==> src/rtl/seg7_scan_if.sv <==
// CPU-side handshake bundle for the 7-segment scanner: a value/dp pair offered
// with load, accepted while ready is high.
interface seg7_scan_if;
    logic [15:0] value;
    logic [3:0]  dp;
    logic        load;
    logic        ready;

    modport master (
        output value,
        output dp,
        output load,
        input  ready
    );

    modport slave (
        input  value,
        input  dp,
        input  load,
        output ready
    );
endinterface

==> src/rtl/seg7_scan.sv <==
// Multiplexed 4-digit common-anode hex display driver. A new value is held as
// pending and only swapped into the displayed copy at a frame boundary.
module seg7_scan #(
    parameter int SCAN_BITS = 7,
    parameter int LZB       = 0
) (
    input  logic        clk,
    input  logic        reset,
    seg7_scan_if.slave  host,
    input  logic        blank,
    output logic [6:0]  seg_n,
    output logic        dp_n,
    output logic [3:0]  an_n
);

    typedef enum logic {
        IDLE,
        PENDING
    } hsState_t;

    hsState_t             state_q, state_d;
    logic [SCAN_BITS-1:0] count_q, count_d;
    logic [1:0]           digit_q, digit_d;
    logic [15:0]          activeValue_q, activeValue_d;
    logic [3:0]           activeDp_q, activeDp_d;
    logic [15:0]          pendingValue_q, pendingValue_d;
    logic [3:0]           pendingDp_q, pendingDp_d;
    logic [6:0]           segN_q, segN_d;
    logic                 dpN_q, dpN_d;
    logic [3:0]           anN_q, anN_d;

    logic                 tick;
    logic                 frameEnd;
    logic [3:0]           nibble;
    logic                 upperZero;

    function automatic logic [6:0] hexGlyph(input logic [3:0] nib);
        case (nib)
            4'h0: return 7'h40;
            4'h1: return 7'h79;
            4'h2: return 7'h24;
            4'h3: return 7'h30;
            4'h4: return 7'h19;
            4'h5: return 7'h12;
            4'h6: return 7'h02;
            4'h7: return 7'h78;
            4'h8: return 7'h00;
            4'h9: return 7'h10;
            4'hA: return 7'h08;
            4'hB: return 7'h03;
            4'hC: return 7'h46;
            4'hD: return 7'h21;
            4'hE: return 7'h06;
            default: return 7'h0E;
        endcase
    endfunction

    assign tick     = &count_q;
    assign frameEnd = tick && (digit_q == 2'd3);

    always_comb begin
        count_d = count_q + 1'b1;
        digit_d = tick ? digit_q + 2'd1 : digit_q;
    end

    // A load captured on the boundary cycle lands in PENDING only after that
    // edge, so the commit naturally waits a whole frame.
    always_comb begin
        state_d        = state_q;
        activeValue_d  = activeValue_q;
        activeDp_d     = activeDp_q;
        pendingValue_d = pendingValue_q;
        pendingDp_d    = pendingDp_q;
        host.ready     = (state_q == IDLE);
        case (state_q)
            IDLE: begin
                if (host.load) begin
                    pendingValue_d = host.value;
                    pendingDp_d    = host.dp;
                    state_d        = PENDING;
                end
            end
            PENDING: begin
                if (frameEnd) begin
                    activeValue_d = pendingValue_q;
                    activeDp_d    = pendingDp_q;
                    state_d       = IDLE;
                end
            end
            default: state_d = IDLE;
        endcase
    end

    always_comb begin
        nibble    = activeValue_q[{digit_q, 2'b00} +: 4];
        upperZero = 1'b0;
        case (digit_q)
            2'd1:    upperZero = (activeValue_q[15:4] == 12'h000);
            2'd2:    upperZero = (activeValue_q[15:8] == 8'h00);
            2'd3:    upperZero = (activeValue_q[15:12] == 4'h0);
            default: upperZero = 1'b0;
        endcase
    end

    // The count==0 cycle of every slot is forced dark so the previous digit's
    // segments never bleed onto the next anode.
    always_comb begin
        segN_d = hexGlyph(nibble);
        if ((LZB != 0) && upperZero) begin
            segN_d = 7'h7F;
        end
        dpN_d = ~activeDp_q[digit_q];
        anN_d = 4'hF;
        if (!blank && (count_q != '0)) begin
            anN_d = ~(4'b0001 << digit_q);
        end
    end

    always_ff @(posedge clk or posedge reset) begin
        if (reset) begin
            state_q        <= IDLE;
            count_q        <= '0;
            digit_q        <= 2'd0;
            activeValue_q  <= 16'h0000;
            activeDp_q     <= 4'h0;
            pendingValue_q <= 16'h0000;
            pendingDp_q    <= 4'h0;
            segN_q         <= 7'h7F;
            dpN_q          <= 1'b1;
            anN_q          <= 4'hF;
        end else begin
            state_q        <= state_d;
            count_q        <= count_d;
            digit_q        <= digit_d;
            activeValue_q  <= activeValue_d;
            activeDp_q     <= activeDp_d;
            pendingValue_q <= pendingValue_d;
            pendingDp_q    <= pendingDp_d;
            segN_q         <= segN_d;
            dpN_q          <= dpN_d;
            anN_q          <= anN_d;
        end
    end

    assign seg_n = segN_q;
    assign dp_n  = dpN_q;
    assign an_n  = anN_q;

endmodule

==> src/flat_wrapper.sv <==
// flat-port wrapper written by rule: the top's interface ports become plain ports
module seg7_scan_flat 
#(
    parameter int SCAN_BITS = 7,
    parameter int LZB       = 0
)
  (clk, reset, blank, seg_n, dp_n, an_n, host_value, host_dp, host_load, host_ready);
  seg7_scan_if host_i ();
  input  logic clk;
  input  logic reset;
  input  logic blank;
  output logic [6:0] seg_n;
  output logic dp_n;
  output logic [3:0] an_n;
  input wire logic [$bits(host_i.value)-1:0] host_value;
  input wire logic [$bits(host_i.dp)-1:0] host_dp;
  input wire logic [$bits(host_i.load)-1:0] host_load;
  output wire logic [$bits(host_i.ready)-1:0] host_ready;
  assign host_i.value = host_value;
  assign host_i.dp = host_dp;
  assign host_i.load = host_load;
  assign host_ready = host_i.ready;
  seg7_scan #(.SCAN_BITS(SCAN_BITS), .LZB(LZB)) u_core (.clk(clk), .reset(reset), .host(host_i), .blank(blank), .seg_n(seg_n), .dp_n(dp_n), .an_n(an_n));
endmodule
==> config.mk <==
export PLATFORM = ihp-sg13g2
export DESIGN_NAME = seg7_scan_flat
export DESIGN_NICKNAME = d
export VERILOG_FILES = /design/src/rtl/seg7_scan_if.sv /design/src/rtl/seg7_scan.sv /design/src/flat_wrapper.sv
export SDC_FILE = /design/constraint.sdc
export NUM_CORES = 1
export LEC_CHECK = 0
export ABC_CLOCK_PERIOD_IN_PS = 1600
export BUFFER_PORTS_ARGS = -buffer_cell sg13g2_buf_2
export CORE_ASPECT_RATIO = 0.8
export CORE_UTILIZATION = 50
export DETAILED_ROUTE_END_ITERATION = 12
export HOLD_SLACK_MARGIN = 0.1
export PLACE_DENSITY = 0.85
export SKIP_LAST_GASP = 1
export SYNTH_ARGS = -nofsm -noshare
export SYNTH_HDL_FRONTEND = slang
export SYNTH_SLANG_ARGS = --single-unit
==> constraint.sdc <==
create_clock -name clk -period 1.6 [get_ports clk]
set_input_delay 0.32 -clock clk [delete_from_list [all_inputs] [get_ports clk]]
set_output_delay 0.32 -clock clk [all_outputs]
set_load 0.05 [all_outputs]
==> impl_metrics.ini, run 1 <==
[run_status]
status = complete, but fails checks
failed_checks = max-fanout violations

[die]
core-area_um2 = 8981
start_util_pct = 52.55
die_h_um = 121.9
nWellTaps = 0
ioPinCount = 37
row_count = 22
dieArea_um2 = 17510
dieWidth_um = 143.6

[grt]
grt_overflow_total = 0
antenna_found_initial = 0
grt_pass1_vias = 1589
grt_pass1_wl_um = 9748
grt_max_degree = 17
grt_usage_pct = 5.332

[timing]
fmax_mhz = 705.6
slew_viol_final = 0
setup_viol = 0
period_share_pct = 88.58
slew_headroom_pct = 88.94
tns_ps = 0
skew_ps = 4.389
layout_setup_ws_ps = 182.8
finalHoldViolCount = 0
post-route-min-period_ps = 1417
worst_pin_slew_ps = 277.2
rsz0062_at_grt = no
drv_fanout = 1
holdWs_ps = 179.4

[cts]
holdBufCountCts = 0
postCtsSetupRepairBufs = 0
cts_root_buf = buf_4
cts.htree.levels = 4
cts_resized = 0
clk_pin_slew_ps = 30
max-clock-path-buffers = 2
cts_buffers = 17
cts_tree = built
cts_sinks = 62
clock_latency_ps = 330

[placement]
dp_hpwl_um = 4695
portBuffers = 36
place_congestion = 0.4977
dp_cells = 236
dp_slack_ps = 174.4

[detailed_routing]
drt_iter0_drc = 59
drc = 0
drt-total-wl_um = 6054
via_per_inst = 5.698
via_count = 1453
drt_first_pass_iters = 4
ant_nets = 0
wl_per_cell_um = 23.74

[yosys]
synth.largest_area_cell = dfrbpq_1
synth_cell_types = 28
syn_area_um2 = 4719
syn_nets = 212
synthCells = 188
seq_area_frac_synth_pct = 64.36
ys_ff_latch = 62
avgSynthCellArea_um2 = 25.10
synth_area_leaders = dfrbpq_1, mux2_1, mux4_1
synth.top_cell.area_share_pct = 64.36
ys_warn_count = 1

[power_and_ir_drop]
p_int_mw = 2.870
pwr-share-seq_pct = 63.3
power.share.combinational_pct = 1.8
sw_frac_of_total_pct = 13.22
p_leak_nw = 257.1
irDropWorstVdd_uv = 11040
switchingPower_uw = 437.0
powerDensity_nw_per_um2 = 601.3
p_clk_share_pct = 34.9

[worst_hold_path]
min_path_cells = 2
min_to = u_core.pendingValue_q[8]
min_path_type = primary input to flop
hold_start = host_value[8]

[worst_setup_path]
crit_path_start_kind = flop
reg2reg_slack_ps = 180
cp-end-kind = flop
criticalPathCategory = flop to flop
r2r_cells = 5
required_ps = 1810
critPathArrivalTime_ps = 1620
crit_fanout = 8
reg2reg_to = u_core.activeValue_q[1]
rr_startpoint = u_core.count_q[0]

[layout]
fin_nets = 279
antenna_cells = 0
multi_input_area_um2 = 1490
area_growth_pct = 16.53
seqCellArea_um2 = 3037
fillers = 418
finalNonFillerCells = 255
layout-drive-gt1-share_pct = 23.53
fin_util_pct = 61.23

[job]
drv_cap = 0
## cells in the mapped netlist
| master | count |
|---|---|
| dfrbpq_1 | 62 |
| mux2_1 | 39 |
| inv_1 | 18 |
| nor2_1 | 12 |
| a221oi_1 | 5 |
| mux4_1 | 5 |
| xnor2_1 | 5 |
| nand2_1 | 4 |
| nand3_1 | 4 |
| and2_1 | 3 |
| nand2b_1 | 3 |
| nor2b_1 | 3 |
| xor2_1 | 3 |
| a21oi_1 | 2 |
| and3_1 | 2 |
| buf_1 | 2 |
| buf_2 | 2 |
| buf_8 | 2 |
| nor3_1 | 2 |
| o21ai_1 | 2 |
| a22oi_1 | 1 |
| and4_2 | 1 |
| buf_4 | 1 |
| mux2_2 | 1 |
| nand4_1 | 1 |
| nor2_2 | 1 |
| nor4_1 | 1 |
| or2_1 | 1 |
## layer usage
layer | part of all wire (%) | track usage [%] | wire length, um
Metal2 | 52 | 12.44 | 3128
Metal3 | 48 | 9.239 | 2906
Metal4 | 0.31 | 0 | 19
Metal5 | 0 | 0 | 0
## power by group through the flow
stage / Combinational, mW / Clock, mW / Sequential, mW
after floorplan: 0.0305 / 0 / 2.11
after global placement: 0.0594 / 0 / 2.11
after detailed placement: 0.0607 / 0 / 2.11
after CTS: 0.0611 / 1.18 / 2.09
after global routing: 0.0664 / 1.25 / 2.09
final: 0.0602 / 1.15 / 2.09
## worst max-delay path, stage by stage, from the launching register on
cell,delay (ps)
dfrbpq_1,240
and4_2,220
nand4_1,230
nor2_2,220
buf_2,200
mux2_1,180
## cells by family (layout without fill, tap and decap cells)
group	count (synthesis)	in the layout	synth area share, %
compound gates	10	10	2.537
buf+inv	25	92	4.075
xor+xnor	8	8	2.461
flops	62	62	64.36
simple gates	38	38	7.113
mux	45	45	19.45
## metrics by stage
stage | area, um2 | total power [mW]
final | 5499 | 3.307
after global routing | 5499 | 3.408
after CTS | 5499 | 3.333
after detailed placement | 5097 | 2.173
after global placement | 5097 | 2.171
after floorplan | 4721 | 2.140
## area by class of cell
class	instances	area share (%)
multi-input combinational	101	27.09
sequential	62	55.23
inverter	18	1.815
clock inverter	2	0.1980
clock buffer	17	7.126
timing repair buffer	55	8.545
## worst max path at each step
stage / from / end / slack (ps) / cells after the start
floorplan: u_core.count_q[0] / u_core.activeDp_q[0] / 440 / 5
global placement: u_core.count_q[0] / u_core.activeValue_q[6] / 240 / 5
detailed placement: u_core.count_q[0] / u_core.activeValue_q[14] / 170 / 5
CTS: u_core.count_q[0] / u_core.activeValue_q[1] / 170 / 5
global route: u_core.count_q[0] / u_core.activeValue_q[1] / 70 / 5
finish: u_core.count_q[0] / u_core.activeValue_q[1] / 180 / 5
## layout by cell type, fill, tap and decap left out, drive strengths merged
master	n
nor3	2
xnor2	5
o21ai	2
mux4	5
nor2b	3
nand2	4
mux2	40
nand4	1
a21oi	2
nor2	13
nor4	1
inv	20
nand2b	3
dfrbpq	62
and4	1
nand3	4
buf	72
and2	3
xor2	3
a22oi	1
a221oi	5
and3	2
or2	1
## flip-flops by register name, summed over array words and instances, names as in the netlist
register	cells
u_core.activeDp_q	4
u_core.activeValue_q	16
u_core.an_n	4
u_core.count_q	7
u_core.digit_q	2
u_core.dp_n	1
u_core.pendingDp_q	4
u_core.pendingValue_q	16
u_core.seg_n	7
u_core.state_q	1
Power figures use the tool's default switching activity.
==> run 2: changes to the inputs <==
--- a/config.mk
+++ b/config.mk
@@ -6,12 +6,13 @@
 export NUM_CORES = 1
 export LEC_CHECK = 0
 export ABC_CLOCK_PERIOD_IN_PS = 1600
-export BUFFER_PORTS_ARGS = -buffer_cell sg13g2_buf_2
 export CORE_ASPECT_RATIO = 0.8
-export CORE_UTILIZATION = 50
+export CORE_UTILIZATION = 39
 export DETAILED_ROUTE_END_ITERATION = 12
+export DONT_BUFFER_PORTS = 1
+export GPL_ROUTABILITY_DRIVEN = 1
 export HOLD_SLACK_MARGIN = 0.1
-export PLACE_DENSITY = 0.85
+export PLACE_DENSITY = 0.67
 export SKIP_LAST_GASP = 1
 export SYNTH_ARGS = -nofsm -noshare
 export SYNTH_HDL_FRONTEND = slang
==> impl_metrics.ini, run 2 (same netlist as run 1, synthesis figures left out) <==
[run_status]
status = complete, but fails checks
failed_checks = max-fanout violations

[die]
ioPinCount = 37
dieWidth_um = 158.0
start_util_pct = 40.80
core-area_um2 = 11570
dieArea_um2 = 21070
die_h_um = 133.4
row_count = 25
nWellTaps = 0

[worst_setup_path]
critPathArrivalTime_ps = 1570
r2r_cells = 5
cp-end-kind = flop
crit_path_max_incr_delay_ps = 240
required_ps = 1810
crit_path_start_kind = flop
criticalPathCategory = flop to flop
worst-path-buf-inv = 1
crit_fanout = 6
rr_startpoint = u_core.count_q[0]
crit_slowest_cell = dfrbpq_1
reg2reg_to = u_core.activeValue_q[1]
startpoint = u_core.count_q[0]
worstPathCellList = and4_2, nand4_1, nor2_2, buf_1, mux2_1
crit_family = simple AND/OR/NAND/NOR gates
reg2reg_slack_ps = 240

[power_and_ir_drop]
power.share.combinational_pct = 2.1
powerDensity_nw_per_um2 = 609.1
sw_frac_of_total_pct = 13.75
p_leak_nw = 419.5
power_mw = 3.340
pwr-share-seq_pct = 62.7
p_clk_share_pct = 35.2
irDropWorstVdd_uv = 5424
p_int_mw = 2.880
switchingPower_uw = 459.0

[timing]
skew_ps = 5.024
post-route-min-period_ps = 1364
rsz0062_at_grt = no
setup_viol = 0
layout_setup_ws_ps = 236.4
tns_ps = 0
slew_viol_final = 0
fmax_mhz = 733.4
finalHoldViolCount = 0
slew_headroom_pct = 86.92
period_share_pct = 85.22
worst_pin_slew_ps = 328.0
drv_fanout = 1

[cts]
cts.htree.levels = 4
cts_tree = built
cts_sinks = 62
cts_root_buf = buf_4
max-clock-path-buffers = 2
clk_pin_slew_ps = 30
clock_latency_ps = 330
cts_buffers = 17

[layout]
layout-drive-gt1-share_pct = 10.92
reg_top3 = u_core.activeValue_q (16), u_core.pendingValue_q (16)
fin_nets = 262
fin_util_pct = 47.40
area_growth_pct = 16.19
final_cell_mix = dfrbpq_1, mux2_1, inv_1
antenna_cells = 0
layout_commonest_cell = dfrbpq_1

[placement]
place_congestion = 0.5081
dp_slack_ps = 223.9
dp_hpwl_um = 4545
portBuffers = 0

[detailed_routing]
wl_metal2_um = 3229
wl_per_cell_um = 26.65
drt-total-wl_um = 6343
wl_metal4_um = 21
drc = 0
drt_first_pass_iters = 4
drt_iter0_drc = 53
wl_metal3_um = 3093
ant_nets = 0
via_count = 1392
via_per_inst = 5.849

[grt]
grt_overflow_total = 0
grt_max_degree = 17
grt_usage_pct = 4.359
antenna_found_initial = 0
grt_pass1_vias = 1440
grt_pass1_wl_um = 9648

[worst_hold_path]
hold_start = host_value[1]
min_path_cells = 1
min_to = u_core.pendingValue_q[1]
min_path_type = primary input to flop

[job]
drv_cap = 0
## run 2: cell count changes in the layout (fill, tap and decap cells not counted), sizes merged
cell,change
buf,-35
dlygate4sd3,+18
## run 2: layer usage
metal	part of all wire, %	vias up	GRT usage (%)
Metal1	-	804	-
Metal2	51	574	9.638
Metal3	49	14	7.939
Metal4	0.33	0	0
Metal5	0	-	0
## run 2: final cells by class
class	instances	area [um2]
sequential	62	3037
clock buffer	17	391.9
clock inverter	2	10.89
timing repair buffer	38	453.6
fill	626	6084
inverter	18	99.79
multi-input combinational	101	1490
## run 2: timing repair
action / 4_1_cts / 5_1_grt
gates resized for setup: 0 / 0
setup buffers: 0 / 0
hold buffers: 0 / 18
endpoints found under the hold margin: 0 / 18
## run 2: stage by stage
stage / cells / hold slack, ps / area [um2]
finish: 238 / 125.1 / 5483
floorplan: 188 / 269.7 / 4721
CTS: 220 / 106.4 / 5189
global placement: 201 / 288.8 / 4786
detailed placement: 201 / 290.9 / 4786
global route: 238 / 100.6 / 5483
## run 2: power groups by stage
| stage | Clock, mW | Sequential (mW) | Combinational, mW |
|---|---|---|---|
| 6_report | 1.18 | 2.09 | 0.0698 |
| 5_1_grt | 1.27 | 2.10 | 0.0764 |
| 4_1_cts | 1.20 | 2.09 | 0.0435 |
| 3_5_place_dp | 0 | 2.11 | 0.0430 |
| 3_3_place_gp | 0 | 2.11 | 0.0425 |
| 2_1_floorplan | 0 | 2.11 | 0.0305 |
## run 2: worst reg2reg max path, stage by stage, from the launching register on
cell      delay, ps
dfrbpq_1        240
and4_2          220
nand4_1         210
nor2_2          190
buf_1           200
mux2_1          190
## run 2: how the worst max path moves through the flow
stage,to,cells past startpoint
6_report,u_core.activeValue_q[1],5
5_1_grt,u_core.activeValue_q[1],5
4_1_cts,u_core.activeValue_q[13],5
3_5_place_dp,u_core.activeValue_q[1],5
3_3_place_gp,u_core.activeValue_q[15],5
2_1_floorplan,u_core.activeDp_q[0],5
